<file path="src/rtl/uart_pkg.sv">
// Shared UART definitions: transmitter state encoding and baud divisor helper.
// The PARITY state exists only when UART_TX_PARITY_EN is defined.
package uart_pkg;

    typedef enum logic [2:0] {
        ST_IDLE   = 3'd0,
        ST_START  = 3'd1,
        ST_DATA   = 3'd2,
`ifdef UART_TX_PARITY_EN
        ST_PARITY = 3'd3,
`endif
        ST_STOP   = 3'd4
    } tx_state_t;

    function automatic int clks_per_bit(int clk_hz, int baud);
        return clk_hz / baud;
    endfunction

endpackage

</file>
<file path="src/rtl/uart_axis_tx_if.sv">
// Byte-wide AXI-stream link feeding the UART transmitter.
interface uart_axis_tx_if;
    logic       tvalid;
    logic       tready;
    logic [7:0] tdata;
    logic       tlast;

    modport master (output tvalid, output tdata, output tlast, input tready);
    modport slave  (input tvalid, input tdata, input tlast, output tready);
endinterface

</file>
<file path="src/rtl/uart_baud_counter.sv">
// Bit-period counter: counts 0..CLKS_PER_BIT-1 while enabled and pulses bit_done on the last count.
module uart_baud_counter #(
    parameter int CLKS_PER_BIT = 4
) (
    input  logic clk,
    input  logic clear,
    input  logic enable,
    output logic bit_done
);
    localparam int CNT_W = (CLKS_PER_BIT > 2) ? $clog2(CLKS_PER_BIT) : 1;
    localparam logic [CNT_W-1:0] LAST_CNT = CNT_W'(CLKS_PER_BIT - 1);

    logic [CNT_W-1:0] bit_cnt_clk_reg;

    assign bit_done = enable && (bit_cnt_clk_reg == LAST_CNT);

    // Wrapping at bit_done means every bit boundary (and thus every state change) restarts at 0.
    always_ff @(posedge clk) begin
        if (clear) begin
            bit_cnt_clk_reg <= '0;
        end else if (enable) begin
            bit_cnt_clk_reg <= bit_done ? '0 : bit_cnt_clk_reg + CNT_W'(1);
        end
    end
endmodule

</file>
<file path="src/rtl/uart_axis_tx.sv">
// AXI-stream to UART serializer: start bit, LSB-first data, optional even parity, stop bit(s).
// Define UART_TX_PARITY_EN to insert the parity bit after the data bits.
module uart_axis_tx
    import uart_pkg::*;
#(
    parameter int CLK_FREQ_HZ = 100_000_000,
    parameter int BAUD_RATE   = 115200,
    parameter int DATA_BITS   = 8,
    parameter int STOP_BITS   = 1
) (
    input  logic           s00_axis_aclk,
    input  logic           s00_axis_areset,
    uart_axis_tx_if.slave  s00_axis,
    output logic           tx,
    output logic           busy
);
    localparam int CLKS_PER_BIT = clks_per_bit(CLK_FREQ_HZ, BAUD_RATE);

    if (CLKS_PER_BIT < 2) begin : g_bad_baud
        $error("uart_axis_tx: CLKS_PER_BIT must be at least 2");
    end
    if (DATA_BITS < 5 || DATA_BITS > 8) begin : g_bad_data_bits
        $error("uart_axis_tx: DATA_BITS must be 5..8");
    end
    if (STOP_BITS != 1 && STOP_BITS != 2) begin : g_bad_stop_bits
        $error("uart_axis_tx: STOP_BITS must be 1 or 2");
    end

    tx_state_t  state_reg;
    logic [7:0] shift_reg;
    logic [2:0] bit_idx_reg;
    logic       tx_reg;
    logic       busy_reg;
    logic       bit_done;
    logic       last_stop;
    logic       accept;

    uart_baud_counter #(
        .CLKS_PER_BIT (CLKS_PER_BIT)
    ) u_baud (
        .clk      (s00_axis_aclk),
        .clear    (s00_axis_areset || (state_reg == ST_IDLE)),
        .enable   (state_reg != ST_IDLE),
        .bit_done (bit_done)
    );

    // The final cycle of the final stop bit doubles as an accept slot for gapless frames.
    assign last_stop      = (state_reg == ST_STOP) && bit_done &&
                            (bit_idx_reg == 3'(STOP_BITS - 1));
    assign s00_axis.tready = !s00_axis_areset && ((state_reg == ST_IDLE) || last_stop);
    assign accept         = s00_axis.tvalid && s00_axis.tready;

    assign tx   = tx_reg;
    assign busy = busy_reg;

    logic unused_ok;
    assign unused_ok = &{1'b0, s00_axis.tlast};

`ifdef UART_TX_PARITY_EN
    genvar gi;
    logic [7:0] data_mask;
    logic       parity_reg;
    for (gi = 0; gi < 8; gi++) begin : g_mask
        assign data_mask[gi] = (gi < DATA_BITS);
    end
`endif

    always_ff @(posedge s00_axis_aclk) begin
        if (s00_axis_areset) begin
            state_reg   <= ST_IDLE;
            shift_reg   <= '0;
            bit_idx_reg <= '0;
            tx_reg      <= 1'b1;
            busy_reg    <= 1'b0;
`ifdef UART_TX_PARITY_EN
            parity_reg  <= 1'b0;
`endif
        end else if (accept) begin
            state_reg   <= ST_START;
            shift_reg   <= s00_axis.tdata;
            bit_idx_reg <= '0;
            tx_reg      <= 1'b0;
            busy_reg    <= 1'b1;
`ifdef UART_TX_PARITY_EN
            parity_reg  <= ^(s00_axis.tdata & data_mask);
`endif
        end else begin
            case (state_reg)
                ST_IDLE: begin
                    tx_reg   <= 1'b1;
                    busy_reg <= 1'b0;
                end
                ST_START: begin
                    if (bit_done) begin
                        state_reg   <= ST_DATA;
                        bit_idx_reg <= '0;
                        tx_reg      <= shift_reg[0];
                    end
                end
                ST_DATA: begin
                    if (bit_done) begin
                        shift_reg <= shift_reg >> 1;
                        if (bit_idx_reg == 3'(DATA_BITS - 1)) begin
                            bit_idx_reg <= '0;
`ifdef UART_TX_PARITY_EN
                            state_reg   <= ST_PARITY;
                            tx_reg      <= parity_reg;
`else
                            state_reg   <= ST_STOP;
                            tx_reg      <= 1'b1;
`endif
                        end else begin
                            bit_idx_reg <= bit_idx_reg + 3'd1;
                            tx_reg      <= shift_reg[1];
                        end
                    end
                end
`ifdef UART_TX_PARITY_EN
                ST_PARITY: begin
                    if (bit_done) begin
                        state_reg <= ST_STOP;
                        tx_reg    <= 1'b1;
                    end
                end
`endif
                ST_STOP: begin
                    if (last_stop) begin
                        state_reg   <= ST_IDLE;
                        bit_idx_reg <= '0;
                        busy_reg    <= 1'b0;
                    end else if (bit_done) begin
                        bit_idx_reg <= bit_idx_reg + 3'd1;
                    end
                end
                default: begin
                    state_reg <= ST_IDLE;
                    tx_reg    <= 1'b1;
                    busy_reg  <= 1'b0;
                end
            endcase
        end
    end
endmodule

</file>
<file path="src/flat_wrapper.sv">
// flat-port wrapper written by rule: the top's interface ports become plain ports
module uart_axis_tx_flat import uart_pkg::*;
#(
    parameter int CLK_FREQ_HZ = 100_000_000,
    parameter int BAUD_RATE   = 115200,
    parameter int DATA_BITS   = 8,
    parameter int STOP_BITS   = 1
)
  (s00_axis_aclk, s00_axis_areset, tx, busy, s00_axis_tvalid, s00_axis_tdata, s00_axis_tlast, s00_axis_tready);
  uart_axis_tx_if s00_axis_i ();
  input  logic s00_axis_aclk;
  input  logic s00_axis_areset;
  output logic tx;
  output logic busy;
  input wire logic [$bits(s00_axis_i.tvalid)-1:0] s00_axis_tvalid;
  input wire logic [$bits(s00_axis_i.tdata)-1:0] s00_axis_tdata;
  input wire logic [$bits(s00_axis_i.tlast)-1:0] s00_axis_tlast;
  output wire logic [$bits(s00_axis_i.tready)-1:0] s00_axis_tready;
  assign s00_axis_i.tvalid = s00_axis_tvalid;
  assign s00_axis_i.tdata = s00_axis_tdata;
  assign s00_axis_i.tlast = s00_axis_tlast;
  assign s00_axis_tready = s00_axis_i.tready;
  uart_axis_tx #(.CLK_FREQ_HZ(CLK_FREQ_HZ), .BAUD_RATE(BAUD_RATE), .DATA_BITS(DATA_BITS), .STOP_BITS(STOP_BITS)) u_core (.s00_axis_aclk(s00_axis_aclk), .s00_axis_areset(s00_axis_areset), .s00_axis(s00_axis_i), .tx(tx), .busy(busy));
endmodule
</file>
<file path="config.mk">
export PLATFORM = asap7
export DESIGN_NAME = uart_axis_tx_flat
export DESIGN_NICKNAME = d
export VERILOG_FILES = /design/src/rtl/uart_pkg.sv /design/src/rtl/uart_axis_tx_if.sv /design/src/rtl/uart_baud_counter.sv /design/src/rtl/uart_axis_tx.sv /design/src/flat_wrapper.sv
export SDC_FILE = /design/constraint.sdc
export NUM_CORES = 1
export LEC_CHECK = 0
export BUFFER_PORTS_ARGS = -buffer_cell BUFx2_ASAP7_75t_R
export CAP_MARGIN = 20
export CORE_MARGIN = 1.5
export CORE_UTILIZATION = 52
export CORNER = WC
export DETAILED_ROUTE_END_ITERATION = 6
export PLACE_DENSITY = 0.77
export RECOVER_POWER = 100
export SLEW_MARGIN = 30
export SYNTH_ARGS = -nofsm -noshare
export SYNTH_HDL_FRONTEND = slang
export SYNTH_SLANG_ARGS = --single-unit
</file>
<file path="constraint.sdc">
# times in ps, capacitances in fF
create_clock -name s00_axis_aclk -period 1005 [get_ports s00_axis_aclk]
set_input_delay 50.25 -clock s00_axis_aclk [delete_from_list [all_inputs] [get_ports s00_axis_aclk]]
set_output_delay 50.25 -clock s00_axis_aclk [all_outputs]
set_load 5 [all_outputs]
</file>
# After elaboration in Yosys (flattened, before gate mapping)
# Cells that the tools add are included.
# classes
n_addsub	2
eq_ne	17
muxes	24
n_bitwise	1
n_reduce_logical	22
# op_table
op	count
$mux W3	9
$mux W8	3
$ne A3 B1 Y1 const B	5
$ne A2 B1 Y1 const B	7
$pmux W3 S4	1
$add A10 B1 Y10 const B	1
$eq A10 B10 Y1 const B	1
$mux W10	1
$reduce_and A5 Y1	2
$pmux W3 S3	1
$mux W1	7
$eq A3 B3 Y1 const B	2
$logic_not A3 Y1	2
$reduce_bool A3 Y1	2
$logic_and A1 B1 Y1	5
$reduce_and A2 Y1	2
$reduce_and A4 Y1	1
$reduce_bool A2 Y1	2
$reduce_or A2 Y1	2
$add A3 B1 Y3 const B	1
$eq A3 B1 Y1 const B	1
$eq A3 B2 Y1 const B	1
$pmux W1 S3	1
$reduce_and A3 Y1	1
4 further kinds	5
# word_totals
reg_bits	26
inputBits	12
output_inout_bits	3
wordCells	73

# Longest topological paths before layout
# Gate-level depths: netlist of the first run.
# depth
word_depth	9
mapped_depth	8
mapped_depth_nobuf	6

# Modules after synthesis
# From an unflattened synthesis of the first run, not the netlist that was laid out.
# hier_totals
hier_cells	180
hier_area_um2	22.060
# by_module_without_submodules
mod	instances	cells_per_inst	area_each_um2	seq_area_each_um2
uart_axis_tx	1	128	15.017	4.666
uart_baud_counter	1	52	7.042	2.916

# Worst setup path before layout of the first run
# No wires, ideal clock.
# synth_timing
kind	reg2reg
from	register u_core.u_baud.bit_cnt_clk_reg[0]
to	register u_core.bit_idx_reg[1]
setup_ps	26.9
t_arrival_ps	427.6
required_time_ps	978.1
slack_ps	550.5
path_stages_with_launch	8
n_path_buf	1
period_less_slack_ps	454.5
path_cell_list	DFFHQNx1 -> OR4x1 -> OR2x2 -> OR3x1 -> OR3x1 -> XOR2x2 -> OA211x2 -> BUFx6f
# synth_via
elab_chain_len	8
elab_cells_between_ends	14
cone_classes	eq/ne: 4; mux: 2; reduce/logical: 8
# synth_rtl
element	line_no	source
start: declaration	uart_baud_counter.sv:13	logic [CNT_W-1:0] bit_cnt_clk_reg;
start signal: assignment	uart_baud_counter.sv:22	bit_cnt_clk_reg <= bit_done ? '0 : bit_cnt_clk_reg + CNT_W'(1);
$eq A10 B10 Y1 *	uart_baud_counter.sv:15	assign bit_done = enable && (bit_cnt_clk_reg == LAST_CNT);
$logic_and A1 B1 Y1 *	uart_baud_counter.sv:15	
branches (longest 6 deep; another with $reduce_and A4 Y1)	-	
end signal: assignment	uart_axis_tx.sv:113	bit_idx_reg <= bit_idx_reg + 3'd1;
end signal: assignment	uart_axis_tx.sv:132	bit_idx_reg <= bit_idx_reg + 3'd1;
end: declaration	uart_axis_tx.sv:31	logic [2:0] bit_idx_reg;
# Mark *: on every way between the ends.
# A chain may end at the register's enable or synchronous reset.

# Final worst setup path of the first run
# layout_timing
from	register u_core.state_reg[2]
to	output s00_axis_tready
# layout_via
elab_chain_len	6
elab_cells_between_ends	8
cone_classes	eq/ne: 1; reduce/logical: 7
# layout_rtl
element	line_no	source
start: declaration	uart_axis_tx.sv:29	tx_state_t state_reg;
start signal: assignment	uart_axis_tx.sv:70	state_reg <= ST_IDLE;
start signal: assignment	uart_axis_tx.sv:79	state_reg <= ST_START;
start signal: assignment	uart_axis_tx.sv:95	state_reg <= ST_DATA;
$reduce_bool A3 Y1	uart_axis_tx.sv:43	.enable (state_reg != ST_IDLE),
$logic_and A1 B1 Y1	uart_baud_counter.sv:15	
$logic_and A1 B1 Y1 (2 in a row)	uart_axis_tx.sv:48	assign last_stop = (state_reg == ST_STOP) && bit_done &&
$logic_or A1 B1 Y1 *	uart_axis_tx.sv:50	assign s00_axis.tready = !s00_axis_areset && ((state_reg == ST_IDLE) || last_stop);
$logic_and A1 B1 Y1 *	uart_axis_tx.sv:50	
end: declaration	flat_wrapper.sv:18	output wire logic [$bits(s00_axis_i.tready)-1:0] s00_axis_tready;
# Mark *: on every way between the ends. The rest lies on a longest branch, timed or not.

==> results of run 1 <==
## layout make-up
type | count | area share
clock buffer | 3 | 0.009393
sequential | 26 | 0.3256
timing repair buffer | 14 | 0.04383
tap | 46 | 0.05761
multi-input combinational | 120 | 0.5297
inverter | 18 | 0.03381
## critical path, delay by kind of cell, from the launching register on
| family | cells | cell delay [ps] |
|---|---|---|
| AO/OA/AOI/OAI | 1 | 74 |
| buffers and inverters | 2 | 82 |
| flip-flops | 1 | 149 |
| AND/OR/NAND/NOR | 2 | 96 |
## cells in the mapped netlist (2+ instances only)
library cell / instances
DFFHQNx1_ASAP7_75t_R: 26
OR2x2_ASAP7_75t_R: 3
OR4x1_ASAP7_75t_R: 2
AND2x2_ASAP7_75t_R: 9
AOI21x1_ASAP7_75t_R: 2
OAI21x1_ASAP7_75t_R: 3
XOR2x2_ASAP7_75t_R: 4
NAND2x1_ASAP7_75t_R: 14
OR4x2_ASAP7_75t_R: 2
XNOR2x2_ASAP7_75t_R: 2
OA211x2_ASAP7_75t_R: 8
NOR2x2_ASAP7_75t_R: 2
BUFx3_ASAP7_75t_R: 2
OR3x1_ASAP7_75t_R: 11
INVx1_ASAP7_75t_R: 18
BUFx6f_ASAP7_75t_R: 3
NOR2x1_ASAP7_75t_R: 5
OA21x2_ASAP7_75t_R: 16
AND4x1_ASAP7_75t_R: 5
AO21x1_ASAP7_75t_R: 6
AND3x2_ASAP7_75t_R: 2
BUFx2_ASAP7_75t_R: 3
AND3x1_ASAP7_75t_R: 16
## cell usage in the layout (no fill, tap or decap), types with 2 or more instances in the layout
cell type,instances
OA21x2_ASAP7_75t_R,16
AO21x1_ASAP7_75t_R,6
NAND2x1_ASAP7_75t_R,14
OA211x2_ASAP7_75t_R,8
OAI21x1_ASAP7_75t_R,3
OR4x2_ASAP7_75t_R,2
OR2x2_ASAP7_75t_R,3
NOR2x1_ASAP7_75t_R,5
DFFHQNx1_ASAP7_75t_R,26
AOI21x1_ASAP7_75t_R,2
AND3x1_ASAP7_75t_R,17
BUFx2_ASAP7_75t_R,17
XOR2x2_ASAP7_75t_R,4
NOR2x2_ASAP7_75t_R,2
OR3x1_ASAP7_75t_R,11
AND2x2_ASAP7_75t_R,9
XNOR2x2_ASAP7_75t_R,2
INVx1_ASAP7_75t_R,18
AND4x1_ASAP7_75t_R,5
OR4x1_ASAP7_75t_R,2
## stage by stage
| stage | instances | util |
|---|---|---|
| after floorplan | 173 | - |
| after global placement | 223 | 0.5765 |
| after detailed placement | 223 | 0.5765 |
| after CTS | 226 | 0.5820 |
| after global routing | 227 | 0.5835 |
| final | 227 | 0.5835 |
## power by group through the flow
| stage | sequential [uW] | combinational [uW] | clock (uW) |
|---|---|---|---|
| after floorplan | 26.7 | 7.13 | 0 |
| after CTS | 26.0 | 7.82 | 9.36 |
| after global placement | 27.0 | 7.72 | 0 |
| final | 26.0 | 7.83 | 9.14 |
| after global routing | 26.1 | 8.25 | 9.94 |
| after detailed placement | 27.0 | 7.79 | 0 |
## worst max path at each step
stage / from / to / depth (start not counted)
final: u_core.state_reg[2] / s00_axis_tready / 5
after global routing: u_core.state_reg[2] / s00_axis_tready / 5
after CTS: u_core.state_reg[2] / s00_axis_tready / 5
after detailed placement: u_core.state_reg[2] / u_core.shift_reg[6] / 6
after global placement: u_core.state_reg[2] / u_core.shift_reg[1] / 6
after floorplan: u_core.u_baud.bit_cnt_clk_reg[0] / u_core.bit_idx_reg[1] / 7
## logic make-up (layout without fill, tap and decap cells)
kind of cell / Yosys count / count (layout) / share of synthesized area
buffers and inverters: 27 / 35 / 0.08008
XOR/XNOR: 6 / 6 / 0.04441
flip-flops: 26 / 26 / 0.3499
AO/OA/AOI/OAI: 38 / 38 / 0.1898
AND/OR/NAND/NOR: 76 / 76 / 0.3358
## layer usage
layer  vias to the layer above  track usage  routed length, um  part of all wire
M6                           0            0                  0                 0
M1                         609            -                  -                 -
M7                           -            0                  0                 0
M5                           0      0.01143                  8             0.023
M3                          52       0.1030                174              0.50
M4                           8      0.02021                 26             0.075
M2                         787       0.1112                136              0.39
==> results_dict.tcl, run 1 <==
set metrics [dict create \
    cts_buffers 3 \
    tritoncts_sink_count 26 \
    drt_iter0_markers 42 \
    post-cts-setup-buffers 0 \
    worstHoldStart "s00_axis_areset" \
    leakage_uw 0.2986 \
    timing.final.ws_setup_ps 477.7 \
    grt_setup_unrepaired "no" \
    min-delay-path-class "in2reg" \
    die_ar_sq_um 89.38 \
    yosysWarningCount 1 \
    totalWireLength_um 347 \
    multi_input_combinational_cell_area_sq_um 12.33 \
    synth_top_flop_cell "DFFHQNx1_ASAP7_75t_R" \
    critPathSlowestCell "DFFHQNx1_ASAP7_75t_R" \
    detailed_place_hpwl_um 263.1 \
    top_cells_by_area_synth "DFFHQNx1_ASAP7_75t_R (35%), OA21x2_ASAP7_75t_R (7.5%), AND3x1_ASAP7_75t_R (6.5%)" \
    hold_path_cells 2 \
    die_h_um 9.454 \
    clk_transition_reported_paths_ps 64 \
    yosys.cell_types.count 32 \
    insertion_delay_of_the_later_clocked_pin_in_the_worst_skew_pair_ps 73 \
    crit_path_cell_trace "INVx1 -> AND4x1 -> AO33x2 -> AND2x2 -> BUFx2" \
    sequential_cell_area_sq_um 7.582 \
    power_frac_clock 0.213 \
    postCtsHoldBufs 0 \
    final-max-slew-violation-count 0 \
    timing.final.crit_share 0.5246 \
    cts_root_buf "BUFx2_ASAP7_75t_R" \
    placement.io_buffers 13 \
    synth-seq-area-share 0.3499 \
    num_antenna_cells 0 \
    critical_path.endpoint_type "primary output" \
    synth-async-reset-ratio 0 \
    crit_required_ps 955 \
    via_per_inst 6.414 \
    setup_viol 0 \
    synth-seq-cells 26 \
    worst_setup_path_start_kind "flip-flop" \
    placement_rows 23 \
    largest_reg_flops 10 \
    clock-skew-final_ps 7.273 \
    total_switching_power_uw 11.29 \
    reg2reg_to "u_core.shift_reg[6]" \
    pwr_density_cell_nw_per_um2 1847 \
    placed_cell_area_sq_um 23.01 \
    core-area_sq_um 39.91 \
    crit-reg2reg-launch "u_core.state_reg[2]" \
    post_synth_instance_area_sq_um 21.67 \
    timing.critical_path.slowest_cell_delay_ps 149 \
    post_detailed_route_drc_marker_count 0 \
    detail-route-antenna-nets 0 \
    initial_core_utilization 0.5429 \
    worst_ep_arrival_time_ps 477 \
    htreeDepth 1 \
    cellInternalPower_uw 31.41 \
    max_slew_margin_vs_limit 0.4125 \
    via_count_of_the_routed_design 1456 \
    cp_max_fo 12 \
    period_needed_ps 527.3 \
    number_of_gates_resized_after_cts 0 \
    grt_first_pass_wirelength_um 614 \
    grt.total_usage 0.05082 \
    finish.instance_area_sq_um 23.28 \
    fin_setup_tns_ps 0 \
    hold_path_end "u_core.tx" \
    power.switching_fraction 0.2626 \
    power.total_uw 43.00 \
    status "complete, no violations" \
    finalWeightedCongestion 0.5024 \
    fillers 217 \
    setup.worst_path.class "reg2out" \
    area_growth_pct 7.469 \
    dp_slack_ps 512.4 \
    overflow 0 \
    drv.max_cap_violation_count 0 \
    yosysTopAreaCell "DFFHQNx1_ASAP7_75t_R" \
    io_pins 15 \
    vias_in_the_first_global_route 1476 \
    vdd_ir_drop_max_uv 704.9 \
    share_comb_of_total_power 0.182 \
    longest_clk_path_bufs 2 \
    seq_power_share 0.605 \
    dieWidth_um 9.454 \
    ff2ff_setup_slack_ps 504 \
    nNetsFinal 195 \
    timing.fmax_mhz 1897 \
    routedWlPerCell_um 1.529 \
    synth_top_area_frac 0.3499 \
    worstMarginPinSlew_ps 188.0 \
    hold_viol 0 \
    hold_slack_final_ps 14.73 \
    syn_inst 173 \
    grt_max_degree 16 \
    synth_nets 185 \
    postSynthAreaPerCell_sq_um 0.1252 \
    timing.reg2reg.worst_path_depth 6 \
    cts_tree "done" \
    drt_first_pass_iters 3 \
    drive_gt1_frac 0.3757 \
]
Note: power is estimated with default switching activity, not from simulation.
==> run 2: changes to the inputs <==
==> constraint.sdc (replaced) <==
# times in ps, capacitances in fF
create_clock -name s00_axis_aclk -period 540 [get_ports s00_axis_aclk]
set_input_delay 27 -clock s00_axis_aclk [delete_from_list [all_inputs] [get_ports s00_axis_aclk]]
set_output_delay 27 -clock s00_axis_aclk [all_outputs]
set_load 5 [all_outputs]
==> run 2 against run 1 <==
  * Critical endpoint unchanged
  * Power up 97%
  * Largest power group unchanged
  * Worst hold slack better by 0.56 ps
  * Via count rose by 6.3%
==> results_dict.tcl, run 2 (synthesis gave the netlist of run 1 again) <==
set metrics [dict create \
    drive_gt1_frac 0.4175 \
    clk_transition_reported_paths_ps 67 \
    cts_root_buf "BUFx2_ASAP7_75t_R" \
    setup.worst_path.class "reg2out" \
    setup.worst_path.start "u_core.u_baud.bit_cnt_clk_reg[0]" \
    longest_clk_path_bufs 2 \
    timing.critical_path.slowest_cell_delay_ps 120 \
    worst_setup_path_start_kind "flip-flop" \
    final-max-slew-violation-count 0 \
    detailed_place_hpwl_um 264.1 \
    post-cts-setup-buffers 0 \
    grt_setup_unrepaired "no" \
    insertion_delay_of_the_later_clocked_pin_in_the_worst_skew_pair_ps 77 \
    detail-route-antenna-nets 0 \
    fillers 200 \
    tritoncts_sink_count 26 \
    layout.cells.most_common "BUFx2_ASAP7_75t_R" \
    postCtsHoldBufs 11 \
    num_antenna_cells 0 \
    cp.buffers_inverters 1 \
    core-area_sq_um 39.91 \
    utilization 0.6083 \
    worstMarginPinSlew_ps 195.2 \
    drt_first_pass_iters 3 \
    worst_ep_arrival_time_ps 472 \
    multi_input_combinational_cell_area_sq_um 12.33 \
    leakage_uw 0.3125 \
    critical_path.endpoint_type "primary output" \
    cellInternalPower_uw 61.94 \
    seq_power_share 0.570 \
    critical-path-top-delay-family "simple AND/OR/NAND/NOR gates" \
    vdd_ir_drop_max_uv 1533 \
    via_per_inst 6.446 \
    status "complete, no violations" \
    die_ar_sq_um 89.38 \
    fin_setup_tns_ps 0 \
    clock-skew-final_ps 8.700 \
    htreeDepth 1 \
    hold_slack_final_ps 15.29 \
    grt_first_pass_wirelength_um 620 \
    max_slew_margin_vs_limit 0.3901 \
    total_switching_power_uw 22.44 \
    share_comb_of_total_power 0.186 \
    routedWlPerCell_um 1.550 \
    finalWeightedCongestion 0.5025 \
    mostFrequentLayoutCells "BUFx2_ASAP7_75t_R (29), DFFHQNx1_ASAP7_75t_R (26), INVx1_ASAP7_75t_R (18), AND3x1_ASAP7_75t_R (17), OA21x2_ASAP7_75t_R (16)" \
    post_detailed_route_drc_marker_count 0 \
    critPathCapture "s00_axis_tready" \
    largest_reg_flops 10 \
    number_of_gates_resized_after_cts 0 \
    critPathSlowestCell "DFFHQNx1_ASAP7_75t_R" \
    timing.fmax_mhz 2004 \
    hold_viol 0 \
    drt_iter0_markers 64 \
    grt.total_usage 0.05221 \
    initial_core_utilization 0.5429 \
    ff2ff_setup_slack_ps 55 \
    io_pins 15 \
    min-delay-path-class "in2reg" \
    crit-reg2reg-launch "u_core.state_reg[0]" \
    cp_max_fo 11 \
    power_frac_clock 0.244 \
    power.switching_fraction 0.2649 \
    crit_required_ps 513 \
    die_h_um 9.454 \
    setup_viol 0 \
    vias_in_the_first_global_route 1466 \
    critical_path_depth 5 \
    placement_rows 23 \
    area_growth_pct 12.05 \
    dieWidth_um 9.454 \
    cts_tree "done" \
    via_count_of_the_routed_design 1547 \
    placement.io_buffers 13 \
    nNetsFinal 207 \
    grt_max_degree 16 \
    reg2reg_to "u_core.shift_reg[4]" \
    cts_buffers 3 \
    timing.final.crit_share 0.9241 \
    overflow 0 \
    crit_path_cell_trace "OR4x1 -> NOR2x1 -> AO33x2 -> AND2x2 -> BUFx2" \
    period_needed_ps 499.0 \
    totalWireLength_um 372 \
    timing.reg2reg.worst_path_depth 6 \
    drv.max_cap_violation_count 0 \
    sequential_cell_area_sq_um 7.582 \
    pwr_density_cell_nw_per_um2 3489 \
    worstHoldStart "s00_axis_areset" \
]
## run 2: cell types whose count changed in the layout (fill, tap and decap cells not counted), sizes merged
| cell | change |
|---|---|
| BUF | +13 |
## run 2: metrics by stage
step	area, sq um	worst slack [ps]	std cells	power, uW
after global routing	24.28	26.32	240	87.13
after detailed placement	23.15	74.24	225	64.76
after floorplan	21.67	85.52	173	62.73
final	24.28	40.98	240	84.69
after CTS	24.29	39.58	240	85.11
after global placement	23.15	80.97	225	64.60
## run 2: area by class of cell
type / count / area share
Multi-Input combinational cell: 120 / 0.5081
Sequential cell: 26 / 0.3123
Timing Repair Buffer: 26 / 0.07808
Tap cell: 46 / 0.05526
Inverter: 18 / 0.03243
Clock buffer: 4 / 0.01381
## run 2: how the worst min path moves through the flow
stage | cells past startpoint | slack, ps | to
after global placement | 2 | 70 | u_core.state_reg[0]
after floorplan | 2 | 43 | u_core.busy
after CTS | 4 | 11 | u_core.busy
after detailed placement | 2 | 70 | u_core.state_reg[0]
after global routing | 4 | 11 | u_core.busy
final | 4 | 15 | u_core.busy
## run 2: power groups by stage
stage | logic (uW) | clock network (uW) | registers, uW
6_report | 15.7 | 20.7 | 48.3
5_1_grt | 16.4 | 22.3 | 48.4
4_1_cts | 15.7 | 21.1 | 48.3
3_5_place_dp | 14.6 | 0 | 50.1
3_3_place_gp | 14.5 | 0 | 50.1
2_1_floorplan | 13.1 | 0 | 49.7
## run 2: layer usage
| layer | vias up | part of all wire | wire [um] | track usage |
|---|---|---|---|---|
| M1 | 634 | - | - | - |
| M2 | 848 | 0.41 | 152 | 0.1107 |
| M3 | 56 | 0.50 | 186 | 0.1065 |
| M4 | 9 | 0.067 | 25 | 0.01975 |
| M5 | 0 | 0.024 | 9 | 0.01619 |
| M6 | 0 | 0 | 0 | 0 |
| M7 | - | 0 | 0 | 0 |
## run 2: worst reg2reg max path, stage by stage (launching register included)
cell,delay (ps)
DFFHQNx1_ASAP7_75t_R,131
INVx1_ASAP7_75t_R,40
OR3x1_ASAP7_75t_R,62
OR3x1_ASAP7_75t_R,112
NAND2x1_ASAP7_75t_R,41
OA211x2_ASAP7_75t_R,46
OA21x2_ASAP7_75t_R,33
